This design was run with a modified .lib file in place of the original IHP SG13G2 PDK's. Gate delays, capacitances and power were changed (see the excerpt below), so these are not the results of the original IHP SG13G2. The PDK's .lef, .gds and wire RC files are unchanged.

--- src/rtl/adventure_engine.sv ---
// adventure_engine: grid dungeon walker with sword/dragon outcome; ports CLOCK_50, Reset (sync active-low), N/E/S/W buttons -> room, sword, status, moves, tick, blocked, lcd_chars; macro ADVENTURE_LCD_TEXT_EN enables 2x16 text generation
module adventure_engine #(
  parameter int GRID_W = 3,
  parameter int GRID_H = 3,
  parameter int START_ROOM = 0,
  parameter int SWORD_ROOM = 2,
  parameter int DRAGON_ROOM = 8,
  parameter int TICK_DIV = 20,
  parameter int MOVE_W = 8
) (
  input  logic                                CLOCK_50,
  input  logic                                Reset,
  input  logic                                N,
  input  logic                                E,
  input  logic                                S,
  input  logic                                W,
  output logic [$clog2(GRID_W*GRID_H)-1:0]    room,
  output logic                                sword,
  output logic [1:0]                          status,
  output logic [MOVE_W-1:0]                   moves,
  output logic                                tick,
  output logic                                blocked,
  output logic [255:0]                        lcd_chars
);
  localparam int RW = $clog2(GRID_W*GRID_H);
  localparam int DW = $clog2(TICK_DIV);
  localparam logic [RW-1:0] GW = RW'(GRID_W);
  localparam logic [RW-1:0] GMX = RW'(GRID_W-1);
  localparam logic [RW-1:0] GMY = RW'(GRID_H-1);
  localparam logic [RW-1:0] SX = RW'(START_ROOM % GRID_W);
  localparam logic [RW-1:0] SY = RW'(START_ROOM / GRID_W);
  typedef enum logic [1:0] {ST_PLAY = 2'd0, ST_WIN = 2'd1, ST_DEAD = 2'd2} state_t;
  state_t r_status, w_status_nxt;
  logic [DW-1:0] r_div;
  logic [3:0] r_prev, r_pend, w_btn, w_rise;
  logic [RW-1:0] r_x, r_y, w_nx, w_ny, w_room, w_nroom;
  logic [MOVE_W-1:0] r_moves;
  logic r_sword, r_blocked, w_ok, w_go;
  assign w_btn = {N, E, S, W};
  assign w_rise = w_btn & ~r_prev;
  assign tick = r_div == DW'(TICK_DIV-1);
  assign w_room = r_y*GW + r_x;
  assign w_nroom = w_ny*GW + w_nx;
  assign w_go = tick && r_status == ST_PLAY && w_ok;
  // only the highest-priority pending direction is evaluated
  always_comb begin
    w_nx = r_x;
    w_ny = r_y;
    w_ok = 1'b0;
    if (r_pend[3]) begin
      w_ny = r_y - 1'b1;
      w_ok = r_y != '0;
    end else if (r_pend[2]) begin
      w_nx = r_x + 1'b1;
      w_ok = r_x != GMX;
    end else if (r_pend[1]) begin
      w_ny = r_y + 1'b1;
      w_ok = r_y != GMY;
    end else if (r_pend[0]) begin
      w_nx = r_x - 1'b1;
      w_ok = r_x != '0;
    end
  end
  // sword must already be held before the dragon room is entered
  always_comb begin
    w_status_nxt = r_status;
    if (w_go && w_nroom == RW'(DRAGON_ROOM)) w_status_nxt = r_sword ? ST_WIN : ST_DEAD;
  end
  always_ff @(posedge CLOCK_50) r_status <= !Reset ? ST_PLAY : w_status_nxt;
  always_ff @(posedge CLOCK_50) begin
    if (!Reset) begin
      r_div <= '0;
      r_prev <= '0;
      r_pend <= '0;
      r_x <= SX;
      r_y <= SY;
      r_moves <= '0;
      r_sword <= 1'b0;
      r_blocked <= 1'b0;
    end else begin
      r_div <= tick ? '0 : r_div + 1'b1;
      r_prev <= w_btn;
      // edges seen in the tick cycle itself survive the clear
      r_pend <= tick ? w_rise : (r_pend | w_rise);
      r_blocked <= tick && r_status == ST_PLAY && |r_pend && !w_ok;
      if (w_go) begin
        r_x <= w_nx;
        r_y <= w_ny;
        r_moves <= r_moves + MOVE_W'(r_moves != '1);
        if (w_nroom == RW'(SWORD_ROOM)) r_sword <= 1'b1;
      end
    end
  end
  assign room = w_room;
  assign sword = r_sword;
  assign status = r_status;
  assign moves = r_moves;
  assign blocked = r_blocked;
`ifdef ADVENTURE_LCD_TEXT_EN
  localparam logic [39:0] T_SWORD = "SWORD";
  logic [255:0] r_lcd, w_lcd;
  logic [7:0] w_r8;
  logic [31:0] w_st;
  assign w_r8 = 8'(w_room);
  assign w_st = r_status == ST_WIN ? "WIN!" : r_status == ST_DEAD ? "DEAD" : "PLAY";
  // packed string literals hold the first character in the top byte
  always_comb begin
    w_lcd = {32{8'h20}};
    w_lcd[0+:8] = "R";
    w_lcd[8+:8] = "O";
    w_lcd[16+:8] = "O";
    w_lcd[24+:8] = "M";
    w_lcd[40+:8] = 8'h30 + w_r8 / 8'd10;
    w_lcd[48+:8] = 8'h30 + w_r8 % 8'd10;
    for (int c = 0; c < 4; c++) w_lcd[(16+c)*8 +: 8] = w_st[(3-c)*8 +: 8];
    for (int c = 0; c < 5; c++) w_lcd[(21+c)*8 +: 8] = r_sword ? T_SWORD[(4-c)*8 +: 8] : 8'h20;
  end
  always_ff @(posedge CLOCK_50) r_lcd <= !Reset ? {32{8'h20}} : w_lcd;
  assign lcd_chars = r_lcd;
`else
  assign lcd_chars = {32{8'h20}};
`endif
endmodule

--- config.mk ---
export PLATFORM = ihp-sg13g2
export DESIGN_NAME = adventure_engine
export DESIGN_NICKNAME = d
export VERILOG_FILES = /design/src/rtl/adventure_engine.sv
export SDC_FILE = /design/constraint.sdc
export NUM_CORES = 1
export LEC_CHECK = 0
export BUFFER_PORTS_ARGS = -buffer_cell sg13g2_buf_2
export CORE_ASPECT_RATIO = 0.7
export CORE_MARGIN = 24
export CORE_UTILIZATION = 40
export CTS_CLUSTER_SIZE = 4
export DETAILED_ROUTE_END_ITERATION = 10
export GPL_TIMING_DRIVEN = 0
export HOLD_SLACK_MARGIN = 0.1
export LIB_FILES = /design/modified/sg13g2_stdcell_typ_1p20V_25C.lib
export PLACE_DENSITY = 0.77
export SLEW_MARGIN = 15
export SYNTH_ARGS = -nofsm -noshare
export SYNTH_HDL_FRONTEND = slang
export SYNTH_SLANG_ARGS = --single-unit
--- constraint.sdc ---
create_clock -name CLOCK_50 -period 2.4 [get_ports CLOCK_50]
set_input_delay 0.12 -clock CLOCK_50 [delete_from_list [all_inputs] [get_ports CLOCK_50]]
set_output_delay 0.12 -clock CLOCK_50 [all_outputs]
set_load 0.01 [all_outputs]
--- ihp-sg13g2_excerpts/config.mk ---
# Excerpt of ihp-sg13g2/config.mk
# The design's config.mk overrides what is set with ?=.
export DONT_USE_CELLS += \
sg13g2_lgcp_1 \
sg13g2_sighold \
sg13g2_slgcp_1 \
sg13g2_dfrbp_2
export IO_PLACER_V ?= Metal2
export IO_PLACER_H ?= Metal3
export CORE_MARGIN ?= 17.5
export PLACE_DENSITY ?= 0.65
export MIN_ROUTING_LAYER    ?= Metal2
export MAX_ROUTING_LAYER    ?= Metal5
--- ihp-sg13g2_excerpts/tech.lef ---
# Excerpt of ihp-sg13g2/lef/sg13g2_tech.lef
LAYER Metal1
  TYPE ROUTING ;
  DIRECTION HORIZONTAL ;
  PITCH 0.42 ;
  WIDTH 0.16 ;
END Metal1
LAYER Metal2
  TYPE ROUTING ;
  DIRECTION VERTICAL ;
  PITCH 0.48 ;
  WIDTH 0.20 ;
END Metal2
LAYER Metal3
  TYPE ROUTING ;
  DIRECTION HORIZONTAL ;
  PITCH 0.42 ;
  WIDTH 0.20 ;
END Metal3
LAYER Metal4
  TYPE ROUTING ;
  DIRECTION VERTICAL ;
  PITCH 0.48 ;
  WIDTH 0.20 ;
END Metal4
LAYER Metal5
  TYPE ROUTING ;
  DIRECTION HORIZONTAL ;
  PITCH 0.42 ;
  WIDTH 0.20 ;
END Metal5
# Excerpt of ihp-sg13g2/lef/sg13g2_stdcell.lef
SITE CoreSite
  CLASS CORE ;
  SIZE 0.48 BY 3.78 ;
END CoreSite
--- ihp-sg13g2_excerpts/setRC.tcl ---
# Excerpt of ihp-sg13g2/setRC.tcl
# Resistance in kohm and capacitance in pF, per um of wire. Final timing uses extracted values instead.
set_layer_rc -layer Metal2 -resistance 2.53519E-03 -capacitance 1.69121E-04
set_layer_rc -layer Metal3 -resistance 1.54329E-03 -capacitance 1.82832E-04
set_layer_rc -layer Metal4 -resistance 6.31424E-04 -capacitance 1.66454E-04
set_layer_rc -layer Metal5 -resistance 6.84051E-04 -capacitance 8.57431E-05
set_wire_rc -signal -resistance 2.07259E-03 -capacitance 1.73072E-04
set_wire_rc -clock -resistance 2.48603E-03 -capacitance 1.44812E-04
--- ihp-sg13g2_excerpts/modified/cells.lib ---
/* modified .lib (not the original values) */
/* An excerpt, not the whole library; the values are the modified ones that the flow read. Cells:
   for some kinds of gate, the type with the most total area after synthesis (run 1). It also covers
   part of the worst setup path after synthesis (run 1). Delay tables are given for some arcs of
   that path, cut to the rows and columns near its slews and loads. Of an arc's conditions, only
   those that set its delay on the path are kept. Further tables are examples, with their first few
   index points only. Other cells, attributes and tables are omitted. */
/* /design/modified/sg13g2_stdcell_typ_1p20V_25C.lib (modified) */
library (sg13g2_stdcell_typ_1p20V_25C) {
  delay_model : table_lookup;
  capacitive_load_unit (1,pf);
  leakage_power_unit : "1pW";
  time_unit : "1ns";
  voltage_unit : "1V";
  nom_voltage : 1.2;
  power_lut_template (POWER_7x7ds1) {
    variable_1 : input_transition_time;
    variable_2 : total_output_net_capacitance;
  }
  lu_table_template (TIMING_DELAY_7x7ds1) {
    variable_1 : input_net_transition;
    variable_2 : total_output_net_capacitance;
  }
  power_lut_template (passive_POWER_7x1ds1) {
    variable_1 : input_transition_time;
  }
  cell (sg13g2_a21oi_1) {
    area : 9.072;
    cell_leakage_power : 109.898;
    pin (Y) {
      direction : "output";
      function : "!((A1*A2)+B1)";
      timing () {
        related_pin : "A2";
        timing_sense : negative_unate;
        timing_type : combinational;
        cell_rise (TIMING_DELAY_7x7ds1) {
          index_1 ("0.0966, 0.174, 0.3294");
          index_2 ("0.001, 0.0234");
          values ( \
            "0.114712, 0.303099", \
            "0.138188, 0.341517", \
            "0.168857, 0.409249" \
          );
        }
      }
    }
    pin (A1) {
      direction : "input";
      capacitance : 0.00213988;
    }
    pin (A2) {
      direction : "input";
      capacitance : 0.00216514;
    }
    pin (B1) {
      direction : "input";
      capacitance : 0.00204359;
    }
  }
  cell (sg13g2_and2_1) {
    area : 9.072;
    cell_leakage_power : 170.636;
    pin (X) {
      direction : "output";
      function : "(A*B)";
      timing () {
        related_pin : "A";
        timing_sense : positive_unate;
        timing_type : combinational;
        cell_rise (TIMING_DELAY_7x7ds1) {
          index_1 ("0.0186, 0.0966, 0.174");
          index_2 ("0.001, 0.0234, 0.039");
          values ( \
            "0.078231, 0.159397, 0.210966", \
            "0.116215, 0.198529, 0.250009", \
            "0.141141, 0.22443, 0.276177" \
          );
        }
      }
    }
    pin (A) {
      direction : "input";
      capacitance : 0.0021866;
    }
    pin (B) {
      direction : "input";
      capacitance : 0.00218106;
    }
  }
  cell (sg13g2_buf_1) {
    area : 7.2576;
    cell_leakage_power : 77.2219;
    pin (X) {
      direction : "output";
      function : "A";
      timing () {
        related_pin : "A";
        timing_sense : positive_unate;
        timing_type : combinational;
        cell_rise (TIMING_DELAY_7x7ds1) {
          index_1 ("0.0186, 0.0966");
          index_2 ("0.001, 0.0234");
          values ( \
            "0.0641142, 0.148756", \
            "0.107037, 0.192504" \
          );
        }
      }
      internal_power () {
        related_pin : "A";
        rise_power (POWER_7x7ds1) {
          index_1 ("0.0186, 0.0966, 0.174");
          index_2 ("0.001, 0.0234, 0.039");
          values ( \
            "0.00417153, 0.00447083, 0.00446314", \
            "0.00397343, 0.00421875, 0.00427481", \
            "0.00400116, 0.00418113, 0.00418742" \
          );
        }
      }
    }
    pin (A) {
      direction : "input";
      capacitance : 0.00210495;
    }
  }
  cell (sg13g2_dfrbpq_1) {
    area : 48.9888;
    cell_leakage_power : 367.572;
    pin (Q) {
      direction : "output";
      function : "IQ";
      timing () {
        related_pin : "CLK";
        timing_sense : non_unate;
        timing_type : rising_edge;
        cell_fall (TIMING_DELAY_7x7ds1) {
          index_1 ("0.0186, 0.0966, 0.174");
          index_2 ("0.001, 0.0234, 0.039");
          values ( \
            "0.202113, 0.273945, 0.319288", \
            "0.251381, 0.323377, 0.3689", \
            "0.284502, 0.35646, 0.401933" \
          );
        }
      }
    }
    pin (CLK) {
      direction : "input";
      capacitance : 0.00229883;
      internal_power () {
        rise_power (passive_POWER_7x1ds1) {
          index_1 ("0.0186, 0.0966, 0.174");
          values ( \
            "0.00740136, 0.00714254, 0.00716022" \
          );
        }
      }
    }
    pin (D) {
      direction : "input";
      capacitance : 0.00117828;
    }
    pin (RESET_B) {
      direction : "input";
      capacitance : 0.00422193;
    }
    ff (IQ,IQN) {
      clear : "RESET_B'";
      clocked_on : "CLK";
      next_state : "D";
    }
  }
  cell (sg13g2_inv_1) {
    area : 5.4432;
    cell_leakage_power : 45.9923;
    pin (Y) {
      direction : "output";
      function : "!(A)";
      timing () {
        related_pin : "A";
        timing_sense : negative_unate;
        timing_type : combinational;
        cell_rise (TIMING_DELAY_7x7ds1) {
          index_1 ("0.0186, 0.0966, 0.174");
          index_2 ("0.001, 0.0234");
          values ( \
            "0.0310527, 0.128194", \
            "0.0601484, 0.192342", \
            "0.0746835, 0.243155" \
          );
        }
      }
    }
    pin (A) {
      direction : "input";
      capacitance : 0.00263805;
    }
  }
  cell (sg13g2_mux2_1) {
    area : 18.144;
    cell_leakage_power : 209.388;
    pin (X) {
      direction : "output";
      function : "(!S*A0)+(S*A1)";
      timing () {
        related_pin : "S";
        timing_sense : negative_unate;
        timing_type : combinational;
        when : "(A0 * !A1)";
        cell_fall (TIMING_DELAY_7x7ds1) {
          index_1 ("0.174, 0.3294");
          index_2 ("0.001, 0.0234, 0.039");
          values ( \
            "0.199064, 0.266928, 0.304418", \
            "0.230495, 0.298456, 0.335843" \
          );
        }
      }
    }
    pin (A0) {
      direction : "input";
      capacitance : 0.00261372;
    }
    pin (A1) {
      direction : "input";
      capacitance : 0.00271153;
    }
    pin (S) {
      direction : "input";
      capacitance : 0.00474729;
    }
  }
  cell (sg13g2_nand2_1) {
    area : 7.2576;
    cell_leakage_power : 67.4338;
    pin (Y) {
      direction : "output";
      function : "!(A*B)";
    }
    pin (A) {
      direction : "input";
      capacitance : 0.00253962;
    }
    pin (B) {
      direction : "input";
      capacitance : 0.00262075;
    }
  }
  cell (sg13g2_nand2b_2) {
    area : 14.5152;
    pin (Y) {
      direction : "output";
      function : "!(!A_N*B)";
      timing () {
        related_pin : "A_N";
        timing_sense : positive_unate;
        timing_type : combinational;
        cell_fall (TIMING_DELAY_7x7ds1) {
          index_1 ("0.0186, 0.0966");
          index_2 ("0.001, 0.0468");
          values ( \
            "0.143163, 0.319996", \
            "0.208058, 0.385273" \
          );
        }
      }
    }
    pin (A_N) {
      direction : "input";
      capacitance : 0.00193572;
    }
    pin (B) {
      direction : "input";
      capacitance : 0.00494178;
    }
  }
  cell (sg13g2_nor2_1) {
    area : 7.2576;
    cell_leakage_power : 77.1189;
    pin (Y) {
      direction : "output";
      function : "!(A+B)";
      timing () {
        related_pin : "A";
        timing_sense : negative_unate;
        timing_type : combinational;
        cell_rise (TIMING_DELAY_7x7ds1) {
          index_1 ("0.0186, 0.0966");
          index_2 ("0.001, 0.0234");
          values ( \
            "0.049079, 0.202313", \
            "0.0767644, 0.238727" \
          );
        }
      }
    }
    pin (A) {
      direction : "input";
      capacitance : 0.00282783;
    }
    pin (B) {
      direction : "input";
      capacitance : 0.00271473;
    }
  }
  cell (sg13g2_o21ai_1) {
    area : 9.072;
    cell_leakage_power : 103.845;
    pin (Y) {
      direction : "output";
      function : "!((A1+A2)*B1)";
      timing () {
        related_pin : "A1";
        timing_sense : negative_unate;
        timing_type : combinational;
        cell_rise (TIMING_DELAY_7x7ds1) {
          index_1 ("0.0186, 0.0966");
          index_2 ("0.001, 0.0234");
          values ( \
            "0.0989254, 0.330968", \
            "0.141115, 0.378927" \
          );
        }
      }
    }
    pin (A1) {
      direction : "input";
      capacitance : 0.00259609;
    }
    pin (A2) {
      direction : "input";
      capacitance : 0.00257226;
    }
    pin (B1) {
      direction : "input";
      capacitance : 0.00247142;
    }
  }
  cell (sg13g2_or2_1) {
    area : 9.072;
    cell_leakage_power : 168.896;
    pin (X) {
      direction : "output";
      function : "(A+B)";
      timing () {
        related_pin : "A";
        timing_sense : positive_unate;
        timing_type : combinational;
        cell_rise (TIMING_DELAY_7x7ds1) {
          index_1 ("0.0186, 0.0966");
          index_2 ("0.001, 0.0234, 0.039");
          values ( \
            "0.0969507, 0.210427, 0.285131", \
            "0.160872, 0.275248, 0.350044" \
          );
        }
      }
    }
    pin (A) {
      direction : "input";
      capacitance : 0.00224656;
    }
    pin (B) {
      direction : "input";
      capacitance : 0.00209038;
    }
  }
  cell (sg13g2_tiehi) {
    area : 7.2576;
    cell_leakage_power : 74.9053;
    pin (L_HI) {
      direction : "output";
      function : "1";
    }
  }
  cell (sg13g2_xnor2_1) {
    area : 14.5152;
    cell_leakage_power : 225.93;
    pin (Y) {
      direction : "output";
      function : "!(A^B)";
      timing () {
        related_pin : "B";
        timing_sense : non_unate;
        timing_type : combinational;
        cell_rise (TIMING_DELAY_7x7ds1) {
          index_1 ("0.0186, 0.0966");
          index_2 ("0.001, 0.0234, 0.039");
          values ( \
            "0.0513826, 0.196429, 0.294554", \
            "0.0822286, 0.235683, 0.334124" \
          );
        }
      }
      internal_power () {
        related_pin : "B";
        rise_power (POWER_7x7ds1) {
          index_1 ("0.0186, 0.0966");
          index_2 ("0.001, 0.0234, 0.039");
          values ( \
            "0.00532962, 0.00530747, 0.00518656", \
            "0.0051037, 0.00520933, 0.00518366" \
          );
        }
      }
    }
    pin (A) {
      direction : "input";
      capacitance : 0.00365416;
    }
    pin (B) {
      direction : "input";
      capacitance : 0.0033074;
    }
  }
}
(results with the modified .lib)
# [Cells and area after synthesis (run 1), for the excerpt's cell types]
[synth_cell_usage] cell="buf_1" n=260 area_um2=1887.0
[synth_cell_usage] cell="dfrbpq_1" n=33 area_um2=1616.6
[synth_cell_usage] cell="xnor2_1" n=24 area_um2=348.4
[synth_cell_usage] cell="nor2_1" n=42 area_um2=304.8
[synth_cell_usage] cell="o21ai_1" n=20 area_um2=181.4
[synth_cell_usage] cell="nand2_1" n=20 area_um2=145.2
[synth_cell_usage] cell="a21oi_1" n=14 area_um2=127.0
[synth_cell_usage] cell="and2_1" n=10 area_um2=90.7
[synth_cell_usage] cell="inv_1" n=16 area_um2=87.1
[synth_cell_usage] cell="mux2_1" n=4 area_um2=72.6
[synth_cell_usage] cell="nand2b_2" n=2 area_um2=29.0
[synth_cell_usage] cell="or2_1" n=3 area_um2=27.2
[synth_cell_usage] cell="tiehi" n=1 area_um2=7.3
[synth_cell_usage] cell="other types (20)" n=77 area_um2=948.6
[synth_cell_usage] cell="all cells" n=526 area_um2=5872.8

# [Worst setup path after synthesis (run 1), arc by arc]
# No wires, ideal clock.
[synth_launch] path_type="register to register" launch_clk_at_ns=0.0000
[synth_arcs] cell="dfrbpq_1" pins="CLK to Q" edge_in_out="rise to fall" input_transition_ns=0.0000 fanout=7 load_cap_pF=0.0190 arc_delay_ns=0.2481 out_arrival_ns=0.2481
[synth_arcs] cell="nand2b_2" pins="A_N to Y" edge_in_out="fall to fall" input_transition_ns=0.0866 fanout=3 load_cap_pF=0.0078 arc_delay_ns=0.2260 out_arrival_ns=0.4742
[synth_arcs] cell="o21ai_1" pins="A1 to Y" edge_in_out="fall to rise" input_transition_ns=0.0790 fanout=5 load_cap_pF=0.0163 arc_delay_ns=0.2931 out_arrival_ns=0.7673
[synth_arcs] cell="mux2_1" pins="S to X" edge_in_out="rise to fall" input_transition_ns=0.2900 fanout=1 load_cap_pF=0.0033 arc_delay_ns=0.2295 out_arrival_ns=0.9967
[synth_arcs] cell="xnor2_1" pins="B to Y" edge_in_out="fall to rise" input_transition_ns=0.0381 fanout=4 load_cap_pF=0.0106 arc_delay_ns=0.1218 out_arrival_ns=1.1186
[synth_arcs] cell="nand4_1" pins="D to Y" edge_in_out="rise to fall" input_transition_ns=0.1380 fanout=1 load_cap_pF=0.0021 arc_delay_ns=0.2169 out_arrival_ns=1.3355
[synth_arcs] cell="a21oi_1" pins="A2 to Y" edge_in_out="fall to rise" input_transition_ns=0.1233 fanout=1 load_cap_pF=0.0034 arc_delay_ns=0.1435 out_arrival_ns=1.4789
[synth_arcs] cell="xor2_1" pins="B to X" edge_in_out="rise to rise" input_transition_ns=0.0912 fanout=2 load_cap_pF=0.0052 arc_delay_ns=0.1402 out_arrival_ns=1.6192
[synth_arcs] cell="nand3_1" pins="A to Y" edge_in_out="rise to fall" input_transition_ns=0.0825 fanout=2 load_cap_pF=0.0049 arc_delay_ns=0.1528 out_arrival_ns=1.7720
[synth_arcs] cell="o21ai_1" pins="A2 to Y" edge_in_out="fall to rise" input_transition_ns=0.1267 fanout=1 load_cap_pF=0.0012 arc_delay_ns=0.1439 out_arrival_ns=1.9158
[synth_path_end] t_arrival_ns=1.9158 required_time_ns=2.2152 path_slack_ns=0.2994

(results with the modified .lib)
==> flow_metrics.env, run 1 <==
export IMPL_fmax_mhz=433
export IMPL_drt_first_pass_iters=4
export IMPL_max_slew_margin_pct=87.9
export IMPL_crit_required_ns=2.46
export IMPL_p_per_area_mw_per_mm2=134
export IMPL_die_y_um=149
export IMPL_fin_area_mm2=0.00887
export IMPL_coreArea_mm2=0.0142
export IMPL_crit_path_max_fanout=6
export IMPL_initial_utilization_pct=41.4
export IMPL_fp_dieArea_mm2=0.0288
export IMPL_dieWidth_um=193
export IMPL_drcViolationCount=0
export IMPL_finalWeightedCongestion=0.595
export IMPL_cts_tree="built"
export IMPL_yosysWarnings=1
export IMPL_start_kind="register"
export IMPL_netlist_area_mm2=0.00587
export IMPL_dpl_cell_area_mm2=0.00823
export IMPL_port_buffers=21
export IMPL_critPathArrivalTime_ns=2.37
export IMPL_wl_um=17900
export IMPL_finalNonFillerCells=889
export IMPL_htree_levels=3
export IMPL_ys_seq_area_share_pct=27.5
export IMPL_whs_path_depth=3
export IMPL_hpwlAfterDp_um=15200
export IMPL_worst_pin_slew_ns=0.304
export IMPL_drv_fanout=0
export IMPL_n_antenna_cell=0
export IMPL_total_power_uw=1190
export IMPL_outcome="completed"
export IMPL_place_inst=846
export IMPL_grt_pass1_wl_um=23700
export IMPL_final_cell_mix="buf_1, tielo, tiehi"
export IMPL_end_kind="register"
export IMPL_final_setup_tns_ns=0
export IMPL_final_util_pct=62.4
export IMPL_root_buffer="buf_8"
export IMPL_rsz0062_at_grt="true"
export IMPL_clk_pin_slew_worst_paths_ns=0.04
export IMPL_cts_buffers=9
export IMPL_grt_use_total_pct=7.69
export IMPL_finalCritPeriodShare_pct=96.3
export IMPL_maxCapViolCount=0
export IMPL_setup_violations=0
export IMPL_p_leak_uw=0.423
export IMPL_area_growth_synth_to_final_pct=51.0
export IMPL_via_per_inst=3.60
export IMPL_pin_count=279
export IMPL_fp_row_count=26
export IMPL_first_global_vias=3040
export IMPL_synth_distinct_cells=33
export IMPL_num_vias=3202
export IMPL_overflow=0
export IMPL_final_common_cell="buf_1"
export IMPL_synth_seq_cells=33
export IMPL_synth_cells=526
export IMPL_max_vdd_ir_drop_mv=1.48
export IMPL_antenna_found_initial=0
export IMPL_drtIter0Drc=152
export IMPL_holdCritPathClass="in2reg"
export IMPL_drive_gt1_share_pct=9.00
export IMPL_cts_buffer_depth=2
export IMPL_taps=0
export IMPL_synth_area_per_cell_um2=11.2
export IMPL_rr_worst_depth=11
export IMPL_hold_violations=0
export IMPL_fillers=825
export IMPL_ant_nets=0
export IMPL_crit_type="reg2reg"
export IMPL_slew_viol_final=0
export IMPL_nets=890
export IMPL_fin_worst_skew_ns=0.00544
export IMPL_layout_min_cycle_time_ns=2.31
export IMPL_clock_latency_ns=0.23
export IMPL_cts_sinks=33
export IMPL_wire_per_inst_um=20.1
export IMPL_grt_max_degree=9
## cells by family after synthesis
group | after synthesis | synth area share (%)
flops | 33 | 27.5
buf+inv | 285 | 36.5
compound gates | 53 | 9.17
xor+xnor | 33 | 8.16
simple gates | 115 | 16.8
mux | 5 | 1.58
other cells | 2 | 0.247
## power by group
group	internal, uW	switching, uW
Sequential	507	6.01
Combinational	86.6	191
Clock	240	157
## flip-flops by register name, summed over array words and instances (netlist names)
signal / count
r_prev: 4
r_pend: 4
moves: 8
blocked: 1
r_y: 4
r_x: 4
sword: 1
r_div: 5
status: 2
## critical path: stages (launching register included)
cell	delay [ns]
dfrbpq_2	0.28
buf_1	0.11
nor2b_1	0.16
nor2_1	0.17
or2_1	0.26
a22oi_1	0.22
nand2_2	0.19
nor4_2	0.30
buf_1	0.16
nand2_1	0.10
xor2_1	0.13
nor2_1	0.06
## timing repair
action                                 4_1_cts  5_1_grt
endpoints found under the hold margin        4        0
setup buffers                                7       14
pin swaps                                    5       23
gates resized for setup                      5       22
hold buffers                                 6        0
setup endpoints to repair                    6       12
## layer usage
metal / share of wire [%] / track usage (%) / vias up / routed length (um)
Metal1: - / - / 1876 / -
Metal3: 43 / 12.4 / 64 / 7640
Metal4: 1.7 / 0 / 0 / 299
Metal2: 56 / 19.2 / 1262 / 9940
Metal5: 0 / 0 / - / 0
## layout make-up
type | count | area [um2] | area share, %
Buffer | 268 | 2050 | 23.1
Clock buffer | 16 | 276 | 3.11
Inverter | 17 | 94.3 | 1.06
Multi-Input combinational cell | 206 | 2150 | 24.2
Sequential cell | 33 | 1620 | 18.3
Tie cell | 289 | 2100 | 23.7
Timing Repair Buffer | 60 | 577 | 6.51
## per-stage QoR
stage / hold slack, ns / setup WS, ns
finish: 0.359 / 0.0880
global route: 0.376 / -0.120
detailed placement: 0.320 / -0.158
floorplan: 0.227 / 0.299
global placement: 0.319 / -0.0851
CTS: 0.353 / 0.00396
## synthesized netlist by cell type (all sizes together)
cell / n / area [um2]
a21o: 5 / 63.5
a21oi: 15 / 142
a221oi: 3 / 43.5
a22oi: 10 / 108
and2: 10 / 90.7
and4: 1 / 14.5
buf: 268 / 2050
dfrbpq: 33 / 1620
inv: 17 / 94.3
mux2: 5 / 92.5
nand2: 21 / 156
nand2b: 5 / 56.2
nand3: 9 / 81.6
nand4: 4 / 43.5
nor2: 42 / 305
nor2b: 5 / 45.4
nor3: 11 / 114
nor4: 4 / 54.4
o21ai: 20 / 181
or2: 3 / 27.2
tiehi: 1 / 7.26
tielo: 1 / 7.26
xnor2: 24 / 348
xor2: 9 / 131
## final timing paths
path | from | to | slack [ns]
worst max-delay path | r_pend[1] | moves[5] | 0.09
worst min-delay path | Reset | r_x[2] | 0.36
worst max register to register | r_pend[1] | moves[5] | 0.09
worst min register to register | r_div[0] | r_div[0] | 0.39
(Power assumes the default switching activity.)
==> run 2, diff against run 1 <==
- CORE_UTILIZATION: 40 -> 39
- PLACE_DENSITY: 0.77 -> 0.78
- clock period: 2.4 -> 2 ns (I/O delays scaled with it)
(results with the modified .lib)
==> flow_metrics.env, run 2 (synthesized netlist as in run 1, its figures left out) <==
export IMPL_first_global_vias=3409
export IMPL_num_vias=3391
export IMPL_p_leak_uw=0.407
export IMPL_cts_sinks=33
export IMPL_dieWidth_um=195
export IMPL_port_buffers=21
export IMPL_antenna_found_initial=0
export IMPL_final_common_cell="buf_1"
export IMPL_fp_row_count=26
export IMPL_root_buffer="buf_8"
export IMPL_drt_first_pass_iters=4
export IMPL_nets=919
export IMPL_preCtsSetupSlack_ns=-0.551
export IMPL_clk_pin_slew_worst_paths_ns=0.04
export IMPL_hold_violations=0
export IMPL_grt_max_degree=9
export IMPL_die_y_um=151
export IMPL_finalNonFillerCells=918
export IMPL_violations="negative setup slack"
export IMPL_holdCritPathClass="in2reg"
export IMPL_initial_utilization_pct=40.8
export IMPL_pin_count=279
export IMPL_crit_required_ns=2.05
export IMPL_grt_pass1_wl_um=26500
export IMPL_worstSetupStartpoint="r_pend[2]"
export IMPL_ant_nets=0
export IMPL_layout_min_cycle_time_ns=2.38
export IMPL_taps=0
export IMPL_coreArea_mm2=0.0144
export IMPL_slew_viol_final=0
export IMPL_fin_hold_ws_ns=0.323
export IMPL_outcome="finished with violations"
export IMPL_worst_pin_slew_ns=0.303
export IMPL_finalWeightedCongestion=0.593
export IMPL_hpwlAfterDp_um=15900
export IMPL_crit_buf_inv=3
export IMPL_htree_levels=3
export IMPL_setup_violations=19
export IMPL_rsz0062_at_grt="true"
export IMPL_grt_use_total_pct=8.24
export IMPL_max_slew_margin_pct=87.9
export IMPL_crit_path_max_fanout=7
export IMPL_crit_type="reg2reg"
export IMPL_crit_chain="buf_8, buf_16, buf_1, xor2_1, nor4_1, or2_1, a22oi_1, nand2_2, nor4_2, nand4_1, a21oi_1"
export IMPL_fmax_mhz=420
export IMPL_drtIter0Drc=205
export IMPL_critPathArrivalTime_ns=2.43
export IMPL_maxCapViolCount=0
export IMPL_final_setup_tns_ns=-4.30
export IMPL_cts_tree="built"
export IMPL_via_per_inst=3.69
export IMPL_r2r_start="r_pend[2]"
export IMPL_drv_fanout=0
export IMPL_clock_latency_ns=0.23
export IMPL_n_antenna_cell=0
export IMPL_drcViolationCount=0
export IMPL_p_per_area_mw_per_mm2=159
export IMPL_slowest_delay_ns=0.30
export IMPL_cp_top_family="simple AND/OR/NAND/NOR gates"
export IMPL_fp_dieArea_mm2=0.0293
export IMPL_cts_buffer_depth=2
export IMPL_final_cell_mix="buf_1, tielo, tiehi"
export IMPL_fin_worst_skew_ns=0.00733
export IMPL_start_kind="register"
export IMPL_max_vdd_ir_drop_mv=4.51
export IMPL_largest_reg_flops=8
export IMPL_overflow=0
export IMPL_crit_slowest_cell="nand4_1"
export IMPL_wire_per_inst_um=20.9
export IMPL_wl_um=19200
export IMPL_dpl_cell_area_mm2=0.00824
export IMPL_area_growth_synth_to_final_pct=57.2
export IMPL_end_kind="register"
export IMPL_fin_area_mm2=0.00924
export IMPL_worst_slack_ns=-0.380
export IMPL_drive_gt1_share_pct=10.5
export IMPL_min_from="Reset"
export IMPL_cts_buffers=9
export IMPL_finalCritPeriodShare_pct=119
export IMPL_place_inst=846
run 2: cell count changes in the layout (fill, tap and decap cells not counted), sizes merged:
cell | before | now
buf | 338 | 367
run 2: path summary, 6_finish.rpt:
kind / cells past startpoint / to / slack, ns
setup reg to reg: 11 / moves[7] / -0.38
setup / recovery: 11 / moves[7] / -0.38
hold / removal: 3 / r_x[2] / 0.32
hold reg to reg: 1 / r_div[0] / 0.38
run 2: cell type report:
type	count	area (um2)
plain buffers	267	2040
clock buffers	16	276
fillers	838	5150
inverters	17	96.2
multi-input cells	206	2180
flip-flops and latches	33	1620
tie cells	289	2100
repair buffers	90	920
run 2: tightest hold or removal path: cells and delay by family:
family / cells / cell delay [ns]
buffers and inverters: 2 / 0.27
and+or+nand+nor: 1 / 0.14
run 2: where the power goes:
part           switching [uW]  internal [uW]
Sequential               6.26            609
Combinational             246            119
Clock                     198            288
Total                     450           1020
run 2: what timing repair did:
action,CTS,global route
hold buffers,6,0
setup endpoints to repair,19,19
hold endpoints to repair,4,0
gates resized for setup,34,12
pin swaps,22,15
setup buffers,39,14
run 2: per-layer routing:
layer | global-route usage (%) | up-vias | routed length (um)
Metal1 | - | 1937 | -
Metal4 | 0.0312 | 0 | 532
Metal2 | 21.1 | 1347 | 10700
Metal3 | 12.9 | 107 | 7940
Metal5 | 0 | - | 0
run 2: through the flow:
| step | util (%) | total power [uW] |
|---|---|---|
| finish | 64.2 | 1470 |
| global route | 64.2 | 1550 |
| CTS | 63.0 | 1400 |
| detailed placement | 57.2 | 884 |
| global placement | 56.6 | 879 |
| floorplan | - | 856 |
